--- src/rtl/cpu_pkg.sv ---
// Shared definitions for the 16-bit CPU: ISA opcodes, widths and the
// decoded control bundle carried from decode into execute.
package cpu_pkg;

  localparam int DW = 16;
  localparam int RW = 4;

  typedef enum logic [3:0] {
    OP_ADD    = 4'h0,
    OP_SUB    = 4'h1,
    OP_XOR    = 4'h2,
    OP_RED    = 4'h3,
    OP_SLL    = 4'h4,
    OP_SRA    = 4'h5,
    OP_ROR    = 4'h6,
    OP_PADDSB = 4'h7,
    OP_LW     = 4'h8,
    OP_SW     = 4'h9,
    OP_LLB    = 4'hA,
    OP_LHB    = 4'hB,
    OP_B      = 4'hC,
    OP_BR     = 4'hD,
    OP_PCS    = 4'hE,
    OP_HLT    = 4'hF
  } opcode_e;

  // Operand-1 source selection produced by the field decoder.
  typedef enum logic [1:0] {
    OP1_ZERO  = 2'd0,
    OP1_REG   = 2'd1,
    OP1_ALIGN = 2'd2,
    OP1_PC    = 2'd3
  } op1_sel_e;

  typedef struct packed {
    logic [3:0]    opcode;
    logic [RW-1:0] dst;
    logic          we;
    logic          memread;
    logic          memwrite;
    logic          branch;
    logic [2:0]    cond;
  } ctrl_t;

endpackage

--- src/rtl/instr_fields.sv ---
// Pure combinational instruction field decoder: register sources, operand
// selection, immediates and the control bundle for one instruction word.
import cpu_pkg::*;

module instr_fields (
  input  logic [15:0]   i_instr,
  output logic [3:0]    o_src1,
  output logic [3:0]    o_src2,
  output logic          o_uses1,
  output logic          o_uses2,
  output op1_sel_e      o_op1_sel,
  output logic          o_op2_reg,
  output logic [15:0]   o_imm,
  output logic          o_is_store,
  output logic          o_is_hlt,
  output ctrl_t         o_ctrl
);

  logic [3:0]  w_op;
  logic [3:0]  w_rd;
  logic [3:0]  w_rs;
  logic [3:0]  w_rt;
  logic [15:0] w_ls_imm;
  logic [15:0] w_br_imm;

  assign w_op     = i_instr[15:12];
  assign w_rd     = i_instr[11:8];
  assign w_rs     = i_instr[7:4];
  assign w_rt     = i_instr[3:0];
  // Memory offsets and branch offsets are halfword counts.
  assign w_ls_imm = {{11{i_instr[3]}}, i_instr[3:0], 1'b0};
  assign w_br_imm = {{6{i_instr[8]}}, i_instr[8:0], 1'b0};

  // Per-opcode field and control decode; unused sources stay at 0.
  always_comb begin
    o_src1     = 4'h0;
    o_src2     = 4'h0;
    o_uses1    = 1'b0;
    o_uses2    = 1'b0;
    o_op1_sel  = OP1_ZERO;
    o_op2_reg  = 1'b0;
    o_imm      = 16'h0000;
    o_is_store = 1'b0;
    o_is_hlt   = 1'b0;
    o_ctrl     = '0;
    o_ctrl.opcode = w_op;
    case (w_op)
      OP_ADD, OP_SUB, OP_XOR, OP_RED, OP_PADDSB: begin
        o_src1 = w_rs;  o_uses1 = 1'b1;
        o_src2 = w_rt;  o_uses2 = 1'b1;
        o_op1_sel = OP1_REG;
        o_op2_reg = 1'b1;
        o_ctrl.dst = w_rd;
        o_ctrl.we  = 1'b1;
      end
      OP_SLL, OP_SRA, OP_ROR: begin
        o_src1 = w_rs;  o_uses1 = 1'b1;
        o_op1_sel = OP1_REG;
        o_imm = {12'h000, w_rt};
        o_ctrl.dst = w_rd;
        o_ctrl.we  = 1'b1;
      end
      OP_LW: begin
        o_src1 = w_rs;  o_uses1 = 1'b1;
        o_op1_sel = OP1_ALIGN;
        o_imm = w_ls_imm;
        o_ctrl.dst     = w_rd;
        o_ctrl.we      = 1'b1;
        o_ctrl.memread = 1'b1;
      end
      OP_SW: begin
        o_src1 = w_rs;  o_uses1 = 1'b1;
        o_src2 = w_rd;  o_uses2 = 1'b1;
        o_op1_sel = OP1_ALIGN;
        o_imm = w_ls_imm;
        o_is_store = 1'b1;
        o_ctrl.memwrite = 1'b1;
      end
      OP_LLB, OP_LHB: begin
        o_src1 = w_rd;  o_uses1 = 1'b1;
        o_op1_sel = OP1_REG;
        o_imm = {8'h00, i_instr[7:0]};
        o_ctrl.dst = w_rd;
        o_ctrl.we  = 1'b1;
      end
      OP_B: begin
        o_op1_sel = OP1_PC;
        o_imm = w_br_imm;
        o_ctrl.branch = 1'b1;
        o_ctrl.cond   = i_instr[11:9];
      end
      OP_BR: begin
        o_src1 = w_rs;  o_uses1 = 1'b1;
        o_op1_sel = OP1_REG;
        o_ctrl.branch = 1'b1;
        o_ctrl.cond   = i_instr[11:9];
      end
      OP_PCS: begin
        o_op1_sel = OP1_PC;
        o_ctrl.dst = w_rd;
        o_ctrl.we  = 1'b1;
      end
      OP_HLT: begin
        o_is_hlt = 1'b1;
      end
      default: begin
        o_ctrl = '0;
      end
    endcase
    // R0 is hard-wired zero, so a write to it is dropped here.
    o_ctrl.we = o_ctrl.we & (o_ctrl.dst != 4'h0);
  end

endmodule

--- src/rtl/decode_stage.sv ---
// Decode stage: operand muxing, load-use hazard detection, the single
// valid/ready pipeline slot toward execute, and the sticky halt flag.
import cpu_pkg::*;

module decode_stage #(
  parameter int DW = cpu_pkg::DW,
  parameter int RW = cpu_pkg::RW
) (
  input  logic          clk,
  input  logic          rst,
  input  logic          if_valid,
  output logic          if_ready,
  input  logic [DW-1:0] if_instr,
  input  logic [DW-1:0] if_pc,
  input  logic          flush,
  output logic [RW-1:0] rf_src1,
  output logic [RW-1:0] rf_src2,
  input  logic [DW-1:0] rf_data1,
  input  logic [DW-1:0] rf_data2,
  output logic          ex_valid,
  input  logic          ex_ready,
  output logic [3:0]    ex_opcode,
  output logic [DW-1:0] ex_op1,
  output logic [DW-1:0] ex_op2,
  output logic [DW-1:0] ex_stdata,
  output logic [RW-1:0] ex_dst,
  output logic          ex_we,
  output logic          ex_memread,
  output logic          ex_memwrite,
  output logic [2:0]    ex_cond,
  output logic          ex_branch,
  output logic          halted
);

  logic          w_uses1;
  logic          w_uses2;
  op1_sel_e      w_op1_sel;
  logic          w_op2_reg;
  logic [15:0]   w_imm;
  logic          w_is_store;
  logic          w_is_hlt;
  ctrl_t         w_ctrl;
  logic [15:0]   w_op1;
  logic [15:0]   w_op2;
  logic [15:0]   w_stdata;
  logic          w_adv;
  logic          w_haz;
  logic          w_accept;

  logic          r_valid;
  ctrl_t         r_ctrl;
  logic [15:0]   r_op1;
  logic [15:0]   r_op2;
  logic [15:0]   r_stdata;
  logic          r_halted;

  instr_fields u_fields (
    .i_instr    (if_instr),
    .o_src1     (rf_src1),
    .o_src2     (rf_src2),
    .o_uses1    (w_uses1),
    .o_uses2    (w_uses2),
    .o_op1_sel  (w_op1_sel),
    .o_op2_reg  (w_op2_reg),
    .o_imm      (w_imm),
    .o_is_store (w_is_store),
    .o_is_hlt   (w_is_hlt),
    .o_ctrl     (w_ctrl)
  );

  // Operand and store-data selection from register data, PC or immediate.
  always_comb begin
    w_op1    = 16'h0000;
    w_op2    = 16'h0000;
    w_stdata = 16'h0000;
    case (w_op1_sel)
      OP1_REG:   w_op1 = rf_data1;
      OP1_ALIGN: w_op1 = rf_data1 & 16'hFFFE;
      OP1_PC:    w_op1 = if_pc;
      default:   w_op1 = 16'h0000;
    endcase
    if (w_op2_reg) begin
      w_op2 = rf_data2;
    end else begin
      w_op2 = w_imm;
    end
    if (w_is_store) begin
      w_stdata = rf_data2;
    end else begin
      w_stdata = 16'h0000;
    end
  end

  // A load in the slot stalls any consumer of its destination for one cycle.
  assign w_haz = r_valid && r_ctrl.memread && (r_ctrl.dst != 4'h0) &&
                 ((w_uses1 && (rf_src1 == r_ctrl.dst)) ||
                  (w_uses2 && (rf_src2 == r_ctrl.dst)));
  assign w_adv    = !r_valid || ex_ready;
  assign if_ready = w_adv && !w_haz && !r_halted && !flush && !rst;
  assign w_accept = if_valid && if_ready;

  // Pipeline slot: flush clears, advance loads instruction or bubble, else hold.
  always_ff @(posedge clk) begin
    if (rst || flush) begin
      r_valid  <= 1'b0;
      r_ctrl   <= '0;
      r_op1    <= 16'h0000;
      r_op2    <= 16'h0000;
      r_stdata <= 16'h0000;
    end else if (w_adv) begin
      if (w_accept && !w_is_hlt) begin
        r_valid  <= 1'b1;
        r_ctrl   <= w_ctrl;
        r_op1    <= w_op1;
        r_op2    <= w_op2;
        r_stdata <= w_stdata;
      end else begin
        r_valid  <= 1'b0;
        r_ctrl   <= '0;
        r_op1    <= 16'h0000;
        r_op2    <= 16'h0000;
        r_stdata <= 16'h0000;
      end
    end
  end

  // Sticky halt flag, set when HLT is accepted and cleared only by reset.
  always_ff @(posedge clk) begin
    if (rst) begin
      r_halted <= 1'b0;
    end else if (w_accept && w_is_hlt) begin
      r_halted <= 1'b1;
    end
  end

  assign ex_valid    = r_valid;
  assign ex_opcode   = r_ctrl.opcode;
  assign ex_op1      = r_op1;
  assign ex_op2      = r_op2;
  assign ex_stdata   = r_stdata;
  assign ex_dst      = r_ctrl.dst;
  assign ex_we       = r_ctrl.we;
  assign ex_memread  = r_ctrl.memread;
  assign ex_memwrite = r_ctrl.memwrite;
  assign ex_cond     = r_ctrl.cond;
  assign ex_branch   = r_ctrl.branch;
  assign halted      = r_halted;

endmodule

--- config.mk ---
export PLATFORM = asap7
export DESIGN_NAME = decode_stage
export DESIGN_NICKNAME = d
export VERILOG_FILES = /design/src/rtl/cpu_pkg.sv /design/src/rtl/instr_fields.sv /design/src/rtl/decode_stage.sv
export SDC_FILE = /design/constraint.sdc
export NUM_CORES = 1
export LEC_CHECK = 0
export ABC_AREA = 1
export ABC_CLOCK_PERIOD_IN_PS = 342
export BUFFER_PORTS_ARGS = -buffer_cell BUFx4_ASAP7_75t_R
export CAP_MARGIN = 10
export CELL_PAD_IN_SITES_DETAIL_PLACEMENT = 1
export CELL_PAD_IN_SITES_GLOBAL_PLACEMENT = 1
export CORE_ASPECT_RATIO = 1.4
export CORE_MARGIN = 1.2
export CORE_UTILIZATION = 36
export CORNER = TC
export DETAILED_ROUTE_END_ITERATION = 16
export PLACE_DENSITY = 0.84
export SKIP_CTS_REPAIR_TIMING = 1
export SLEW_MARGIN = 20
export SYNTH_ARGS = -nofsm -noshare
export SYNTH_HDL_FRONTEND = slang
export SYNTH_SLANG_ARGS = --single-unit
export TNS_END_PERCENT = 30
--- constraint.sdc ---
# times in ps, capacitances in fF
create_clock -name clk -period 342 [get_ports clk]
set_input_delay 51.3 -clock clk [delete_from_list [all_inputs] [get_ports clk]]
set_output_delay 51.3 -clock clk [all_outputs]
set_load 2 [all_outputs]
==> impl_metrics.tcl, run 1 <==
set metrics [dict create \
    hold_path_class "in -> reg" \
    die_y_um 17.6 \
    leakagePower_uw 0.0789 \
    worstPathArrival_ps 295 \
    synth_top_area_share 0.320 \
    finalMaxSlewViolations 0 \
    portBuffers 142 \
    seq_area_frac_synth 0.320 \
    grt_pass1_wl_um 2530 \
    cap_violations 0 \
    rsz0062_at_grt "yes" \
    cts_max_level 3 \
    fin_nets 745 \
    netlist_area_sq_um 59.3 \
    drive_above_1_share 0.369 \
    vias 4915 \
    gp_congestion 0.562 \
    groute.usage.overall 0.0852 \
    setup_ws_ps -4.73 \
    routed_via_density 6.21 \
    die_area_sq_um 233 \
    slowest_delay_ps 72 \
    p_clk_frac 0.328 \
    drc 0 \
    peakVddDrop_v 0.00268 \
    cts.path.max_buffers 2 \
    grt_overflow 0 \
    place_area_sq_um 79.6 \
    cts_tree "done" \
    slowest_stage "DFFHQNx1" \
    syn_area_per_cell_sq_um 0.118 \
    yosys.area_share.adder 0 \
    path_cells "BUFx3, NAND3x1, NAND2x1, NAND2x1, NOR2x1, AOI21x1, OAI21x1, BUFx3, INVx2, BUFx6f" \
    n_antenna_cell 0 \
    grt_max_degree 64 \
    ys.flop_type "DFFHQNx1" \
    root_buffer "BUFx4" \
    fmax_mhz 2880 \
    critical_path_required_ps 291 \
    p_sw_uw 145 \
    initial_core_util 0.370 \
    n_fill_cell 1169 \
    p_seq_frac 0.449 \
    synth_commonest_cells "133 x NAND2x1, 84 x INVx1, 69 x AOI21x1" \
    clock_skew_ps 4.04 \
    fin_setup_tns_ps -4.73 \
    internal-power_uw 359 \
    clock_sinks 65 \
    violations "setup timing" \
    drtIter0Drc 53 \
    synth_comb_area_leader "simple AND/OR/NAND/NOR gates" \
    first_pass_iters 4 \
    tightest_slew_ps 173 \
    setup_violations 1 \
    finalHoldViolations 0 \
    fin_crit_sh 1.01 \
    row_count 55 \
    end_kind "output pin" \
    synth_compound_area_frac 0.243 \
    stdcell_area_sq_um 82.3 \
    slew_headroom 0.461 \
    async_flop_share 0 \
    synth_cell_type_count 33 \
    clk_pin_slew_worst_paths_ps 23 \
    synth_area_leaders "DFFHQNx1 32%, NAND2x1 20%, AOI21x1 14%, INVx1 6.2%, NAND3x1 6.0%" \
    grt_pass1_vias 5077 \
    die_w_um 13.2 \
    synth_xor_area_frac 0.00541 \
    synth-simple-area-share 0.325 \
    post-synth-top-count-cell "NAND2x1" \
    synth_top_cell_by_area "DFFHQNx1" \
    ant_nets 0 \
    crit_type "reg -> out" \
    powerDensity_mw_per_mm2 6130 \
    clock_latency_ps 63 \
    synth-seq-cells 65 \
    routed_wl_um 1650 \
    r2r_slack_ps 21 \
    synth_cells 503 \
    timing.final.crit_period_ps 347 \
    status "complete, but fails checks" \
    swShare 0.288 \
    coreArea_sq_um 160 \
    start_kind "flop" \
    comb_power_share 0.224 \
    wl_per_cell_um 2.08 \
    area_growth_pct 38.7 \
    pin_count 143 \
    hold_ws_ps 16.8 \
    dp_hpwl_um 1320 \
    synth_warnings 1 \
    cp_max_fo 5 \
    synthesis.nets 572 \
    cts_made_buffers 9 \
]
==> cell type report <==
cell class                      instances  area [sq um]  area share
Timing Repair Buffer                  191          19.6       0.238
Tap cell                              110          3.21      0.0390
Clock inverter                          3         0.248     0.00301
Sequential cell                        65          19.0       0.230
Inverter                               86          3.98      0.0484
Clock buffer                           13          1.47      0.0179
Multi-Input combinational cell        323          34.8       0.423
==> worst max-delay path, delay by kind of cell, from the launching register on <==
family	cells	cell delay (ps)
buffers and inverters	4	75
DFF	1	72
and+or+nand+nor	4	54
AOI/OAI and AO/OA	2	30
==> metal layers <==
metal	part of all wire	global-route usage	routed length (um)	up-vias
M1	-	-	-	1952
M4	0.067	0.0268	111	107
M2	0.34	0.155	555	2622
M3	0.53	0.194	874	232
M5	0.065	0.0363	108	2
M6	0	0	0	0
M7	0	0	0	-
==> placed cells by master (no fill, tap or decap), drive strengths merged <==
master / netlist / layout
AND4: 1 / 1
OR4: 1 / 1
XOR2: 2 / 2
BUF: 29 / 204
DFFHQN: 65 / 65
AO22: 4 / 4
AOI21: 69 / 69
AOI22: 1 / 1
AO21: 19 / 19
OAI21: 7 / 7
OR2: 1 / 1
NAND3: 22 / 22
AND3: 4 / 4
AND2: 12 / 12
AO32: 17 / 17
AO221: 5 / 5
OR3: 1 / 1
OA211: 1 / 1
AOI211: 1 / 1
NAND2: 137 / 137
INV: 86 / 89
NOR2: 14 / 14
OA21: 2 / 2
NOR3: 2 / 2
==> stage by stage <==
stage	setup WS, ps	instances	util	power (uW)
5_1_grt	-16.9	791	0.513	519
2_1_floorplan	-20.9	503	-	302
6_report	-4.73	791	0.513	504
3_5_place_dp	-53.6	767	0.496	346
4_1_cts	-44.0	783	0.507	505
3_3_place_gp	-47.7	767	0.496	345
==> final timing paths <==
path | cells after the start | startpoint | endpoint
worst min-delay path | 3 | if_instr[13] | ex_opcode[1]
worst max register to register | 12 | ex_dst[2] | ex_stdata[15]
worst min register to register | 1 | halted | halted
worst max-delay path | 10 | ex_dst[2] | if_ready
==> flip-flops by register name, summed over array words and instances, names as in the netlist <==
| signal | count |
|---|---|
| ex_branch | 1 |
| ex_cond | 3 |
| ex_dst | 4 |
| ex_memread | 1 |
| ex_memwrite | 1 |
| ex_op1 | 16 |
| ex_op2 | 16 |
| ex_opcode | 4 |
| ex_stdata | 16 |
| ex_valid | 1 |
| ex_we | 1 |
| halted | 1 |
==> power by group through the flow <==
stage               clock [uW]  combinational, uW  sequential [uW]
finish                     165                113              226
global route               175                117              226
CTS                        168                111              226
detailed placement           0                110              236
global placement             0                109              236
floorplan                    0               66.0              236
==> cells by family (layout without fill, tap and decap cells) <==
logic type / Yosys count / count (layout)
AOI/OAI and AO/OA: 126 / 126
xor gates and xnor gates: 2 / 2
buffers and inverters: 115 / 293
DFF: 65 / 65
and+or+nand+nor: 195 / 195
No activity file was read; power rests on OpenSTA's default activity.
==> run 2, diff against run 1 <==
--- a/config.mk
+++ b/config.mk
@@ -6,18 +6,19 @@
 export NUM_CORES = 1
 export LEC_CHECK = 0
 export ABC_AREA = 1
-export ABC_CLOCK_PERIOD_IN_PS = 342
+export ABC_CLOCK_PERIOD_IN_PS = 340
 export BUFFER_PORTS_ARGS = -buffer_cell BUFx4_ASAP7_75t_R
 export CAP_MARGIN = 10
 export CELL_PAD_IN_SITES_DETAIL_PLACEMENT = 1
 export CELL_PAD_IN_SITES_GLOBAL_PLACEMENT = 1
 export CORE_ASPECT_RATIO = 1.4
 export CORE_MARGIN = 1.2
-export CORE_UTILIZATION = 36
+export CORE_UTILIZATION = 40
 export CORNER = TC
 export DETAILED_ROUTE_END_ITERATION = 16
-export PLACE_DENSITY = 0.84
+export PLACE_DENSITY = 0.88
 export SKIP_CTS_REPAIR_TIMING = 1
+export SKIP_LAST_GASP = 1
 export SLEW_MARGIN = 20
 export SYNTH_ARGS = -nofsm -noshare
 export SYNTH_HDL_FRONTEND = slang
==> constraint.sdc (replaced) <==
# times in ps, capacitances in fF
create_clock -name clk -period 340 [get_ports clk]
set_input_delay 51 -clock clk [delete_from_list [all_inputs] [get_ports clk]]
set_output_delay 51 -clock clk [all_outputs]
set_load 2 [all_outputs]
==> impl_metrics.tcl, run 2 (synthesis gave the netlist of run 1 again) <==
set metrics [dict create \
    n_fill_cell 1087 \
    routed_wl_um 1800 \
    clk_pin_slew_worst_paths_ps 22 \
    cts.path.max_buffers 2 \
    cts_max_level 3 \
    critical_path_required_ps 289 \
    grt_pass1_vias 5070 \
    setup_violations 9 \
    n_antenna_cell 0 \
    start_kind "primary input" \
    drc 0 \
    rsz0062_at_grt "yes" \
    die_area_sq_um 213 \
    worstPathArrival_ps 299 \
    cts_tree "done" \
    routed_via_density 6.46 \
    clock_sinks 65 \
    slowest_delay_ps 28 \
    place_area_sq_um 79.5 \
    status "complete, but fails checks" \
    clock_latency_ps 63 \
    slowest_stage "OR2x2" \
    setup_ws_ps -9.52 \
    layout_common_cells "146 x BUFx4, 117 x NAND2x1, 78 x INVx1" \
    layout_commonest_cell "BUFx4" \
    pin_count 143 \
    violations "setup timing" \
    wl_per_cell_um 2.26 \
    cap_violations 0 \
    rr_worst_depth 12 \
    finalMaxSlewViolations 0 \
    end_kind "output pin" \
    root_buffer "BUFx4" \
    row_count 52 \
    fin_nets 756 \
    coreArea_sq_um 143 \
    initial_core_util 0.414 \
    fin_crit_sh 1.03 \
    portBuffers 142 \
    groute.usage.overall 0.0946 \
    first_pass_iters 4 \
    timing.final.crit_period_ps 350 \
    slew_headroom 0.680 \
    cp_top_family "simple AND/OR/NAND/NOR gates" \
    area_growth_pct 43.2 \
    finalHoldViolations 0 \
    die_y_um 16.8 \
    leakagePower_uw 0.0828 \
    ant_nets 0 \
    dp_hpwl_um 1330 \
    drive_above_1_share 0.393 \
    stdcell_area_sq_um 84.9 \
    power_uw 553 \
    peakVddDrop_v 0.00264 \
    cts_made_buffers 9 \
    crit_type "in -> out" \
    clock_skew_ps 4.81 \
    drtIter0Drc 53 \
    cp_num_cells 15 \
    fmax_mhz 2860 \
    worstHoldPathCells 3 \
    path_cells "BUFx12f, INVx5, NAND2x2, BUFx6f, NOR2x2, NAND2x2, OAI21x1, OR2x2, NAND2x1, NOR2x1, AOI21x1, OAI21x1, BUFx3, INVx2, BUFx6f" \
    gp_congestion 0.573 \
    grt_pass1_wl_um 2570 \
    die_w_um 12.7 \
    powerDensity_mw_per_mm2 6510 \
    vias 5140 \
    worst-path-buf-inv 6 \
    grt_max_degree 44 \
    tightest_slew_ps 102 \
    grt_overflow 0 \
    hold_path_class "in -> reg" \
    cp_max_fo 4 \
]
run 2: changes by cell type in the layout (fill, tap and decap cells not counted), moves of 2 or more:
| cell | delta |
|---|---|
| BUFx10 | +2 |
| BUFx12f | +3 |
| BUFx3 | +6 |
| BUFx4f | -4 |
| BUFx6f | +3 |
| INVx1 | -2 |
| INVx2 | +2 |
| NAND2x1 | -4 |
| NAND2x2 | +4 |
| NOR2x1 | -3 |
| NOR2x2 | +3 |
run 2: layer usage:
layer  global-route usage  vias to the layer above  wire, um
M7                      0                        -         0
M6                      0                        0         0
M5                 0.0455                        0       117
M4                 0.0225                      110       109
M3                  0.213                      283      1010
M2                  0.175                     2773       564
M1                      -                     1974         -
run 2: worst reg2reg max path, stage delays in order (launching register included):
cell,delay [ps]
DFFHQNx1,70
INVx2,24
OAI21x1,17
AOI21x1,17
NAND2x1,13
NOR2x1,17
AOI21x1,13
OAI21x1,16
BUFx3,22
NOR3x2,17
BUFx24,35
NAND3x1,60
AOI21x1,15
run 2: worst paths after layout:
check | from | end | slack (ps)
min reg2reg | halted | halted | 59
min | rst | halted | 17
max | if_instr[14] | if_ready | -10
max reg2reg | ex_dst[0] | ex_stdata[13] | -3
run 2: report_power, final:
group          switching (uW)  internal [uW]
Combinational            62.5           60.1
Clock                    91.3            112
Sequential              0.689            227
run 2: cell type report:
type                            instances  area (sq um)  share of cell area
Inverter                               86          4.02              0.0474
Clock buffer                           13          1.88              0.0221
Sequential cell                        65          19.0               0.223
Multi-Input combinational cell        323          35.2               0.415
Tap cell                              104          3.03              0.0357
Clock inverter                          3         0.496             0.00584
Timing Repair Buffer                  202          21.3               0.251
run 2: through the flow:
| stage | hold slack [ps] | std cells | setup WS, ps | TNS, ps | utilization |
|---|---|---|---|---|---|
| floorplan | 45.7 | 503 | -22.6 | -1250 | - |
| global placement | 56.6 | 760 | -42.1 | -2451 | 0.555 |
| detailed placement | 59.5 | 760 | -52.3 | -3107 | 0.555 |
| CTS | 0.211 | 776 | -47.1 | -47.1 | 0.572 |
| global route | 13.7 | 796 | -16.8 | -16.8 | 0.593 |
| finish | 17.3 | 796 | -9.52 | -20.2 | 0.593 |
==> run 3, diff against run 2 <==
--- a/config.mk
+++ b/config.mk
@@ -6,17 +6,17 @@
 export NUM_CORES = 1
 export LEC_CHECK = 0
 export ABC_AREA = 1
-export ABC_CLOCK_PERIOD_IN_PS = 340
+export ABC_CLOCK_PERIOD_IN_PS = 289
 export BUFFER_PORTS_ARGS = -buffer_cell BUFx4_ASAP7_75t_R
 export CAP_MARGIN = 10
 export CELL_PAD_IN_SITES_DETAIL_PLACEMENT = 1
 export CELL_PAD_IN_SITES_GLOBAL_PLACEMENT = 1
 export CORE_ASPECT_RATIO = 1.4
 export CORE_MARGIN = 1.2
-export CORE_UTILIZATION = 40
+export CORE_UTILIZATION = 36
 export CORNER = TC
 export DETAILED_ROUTE_END_ITERATION = 16
-export PLACE_DENSITY = 0.88
+export PLACE_DENSITY = 0.84
 export SKIP_CTS_REPAIR_TIMING = 1
 export SKIP_LAST_GASP = 1
 export SLEW_MARGIN = 20
==> constraint.sdc (replaced) <==
# times in ps, capacitances in fF
create_clock -name clk -period 289 [get_ports clk]
set_input_delay 43.35 -clock clk [delete_from_list [all_inputs] [get_ports clk]]
set_output_delay 43.35 -clock clk [all_outputs]
set_load 2 [all_outputs]
==> impl_metrics.tcl, run 3 (synthesis gave the netlist of run 1 again) <==
set metrics [dict create \
    drive_above_1_share 0.427 \
    cts.path.max_buffers 2 \
    comb_power_share 0.236 \
    die_y_um 17.6 \
    area_growth_pct 48.8 \
    root_buffer "BUFx4" \
    wl_per_cell_um 2.11 \
    groute.usage.overall 0.0868 \
    first_pass_iters 4 \
    n_fill_cell 1151 \
    clock_latency_ps 63 \
    grt_pass1_vias 5187 \
    setup_ws_ps -43.5 \
    swShare 0.281 \
    regArea_sq_um 19.0 \
    coreArea_sq_um 160 \
    reg2reg_to "ex_op2[4]" \
    die_area_sq_um 233 \
    violations "setup timing" \
    peakVddDrop_v 0.00249 \
    p_clk_frac 0.347 \
    tightest_slew_ps 99.9 \
    powerDensity_mw_per_mm2 7290 \
    status "complete, but fails checks" \
    fmax_mhz 3010 \
    leakagePower_uw 0.0886 \
    routed_wl_um 1750 \
    cts_max_level 3 \
    clk_pin_slew_worst_paths_ps 23 \
    worstReg2RegStart "ex_dst[3]" \
    crit_type "reg -> out" \
    critical_path_required_ps 246 \
    grt_pass1_wl_um 2600 \
    stdcell_area_sq_um 88.3 \
    internal-power_uw 463 \
    ant_nets 0 \
    pin_count 143 \
    fin_nets 781 \
    path_cells "INVx2, OAI21x1, NAND2x1, NAND2x1, NOR2x1, AOI21x1, OAI21x1, BUFx3, INVx2, BUFx6f" \
    slew_headroom 0.688 \
    rr_worst_depth 11 \
    cts_tree "done" \
    start_kind "flop" \
    initial_core_util 0.370 \
    portBuffers 142 \
    dr_wl_m3_um 930 \
    cp_num_cells 10 \
    gp_congestion 0.571 \
    r2r_slack_ps -34 \
    cts_made_buffers 9 \
    place_area_sq_um 82.0 \
    row_count 55 \
    p_seq_frac 0.416 \
    dp_hpwl_um 1360 \
    rsz0062_at_grt "yes" \
    layout_common_cells "148 x BUFx4, 110 x NAND2x1, 80 x INVx1" \
    drc 0 \
    wl_m2_um 585 \
    multiInputGateArea_sq_um 36.3 \
    cap_violations 0 \
    fin_crit_sh 1.15 \
    vias 5136 \
    cp_top_family "flip-flops" \
    setup_violations 65 \
    worstPathArrival_ps 289 \
    cp-startpoint "ex_dst[3]" \
    critPathCapture "if_ready" \
    utilization 0.550 \
    end_kind "output pin" \
    clock_sinks 65 \
    n_antenna_cell 0 \
    cp_max_fo 5 \
    hold_ws_ps 4.43 \
    finalMaxSlewViolations 0 \
    p_sw_uw 181 \
    clock_skew_ps 4.79 \
    layout_commonest_cell "BUFx4" \
    grt_overflow 0 \
    wl_m4_um 111 \
    routed_via_density 6.21 \
    final_cells 827 \
    slowest_delay_ps 78 \
    die_w_um 13.2 \
    timing.final.crit_period_ps 332 \
    hold_path_class "in -> reg" \
    worst-path-buf-inv 4 \
    placed_cells 795 \
    finalHoldViolations 0 \
    slowest_stage "DFFHQNx2" \
    post-place-ws_ps -108 \
    drtIter0Drc 62 \
    grt_max_degree 44 \
]
==> run 3: layout make-up <==
type	count	area share
Clock inverter	2	0.00198
Timing Repair Buffer	227	0.270
Inverter	86	0.0451
Clock buffer	14	0.0205
Multi-Input combinational cell	323	0.411
Sequential cell	65	0.215
Tap cell	110	0.0363
==> run 3: how the worst min path moves through the flow <==
stage,from,end,slack [ps],depth (start not counted)
after floorplan,rst,halted,38,1
after global placement,halted,halted,56,1
after detailed placement,halted,halted,57,1
after CTS,rst,halted,-9,2
after global routing,if_instr[13],ex_opcode[1],0.9,3
final,if_instr[13],ex_opcode[1],4,3
==> run 3: metrics by stage <==
| stage | power, uW | TNS [ps] |
|---|---|---|
| 5_1_grt | 659 | -2275 |
| 2_1_floorplan | 357 | -4065 |
| 3_3_place_gp | 415 | -5871 |
| 6_report | 643 | -1683 |
| 4_1_cts | 632 | -2017 |
| 3_5_place_dp | 417 | -6635 |
==> run 3: power by group through the flow <==
stage | clock [uW] | combinational [uW] | sequential, uW
after floorplan | 0 | 78.1 | 279
after global placement | 0 | 135 | 279
after detailed placement | 0 | 137 | 279
after CTS | 226 | 138 | 268
after global routing | 234 | 158 | 268
final | 223 | 152 | 268
==> run 3: layer usage <==
metal | global-route usage | share of wire
M7 | 0 | 0
M6 | 0 | 0
M5 | 0.0380 | 0.068
M4 | 0.0296 | 0.064
M3 | 0.193 | 0.53
M2 | 0.159 | 0.34
==> run 3: worst min-delay path: stages <==
cell and delay, ps:
BUFx12f 15, NAND2x1 14, AOI21x1 10
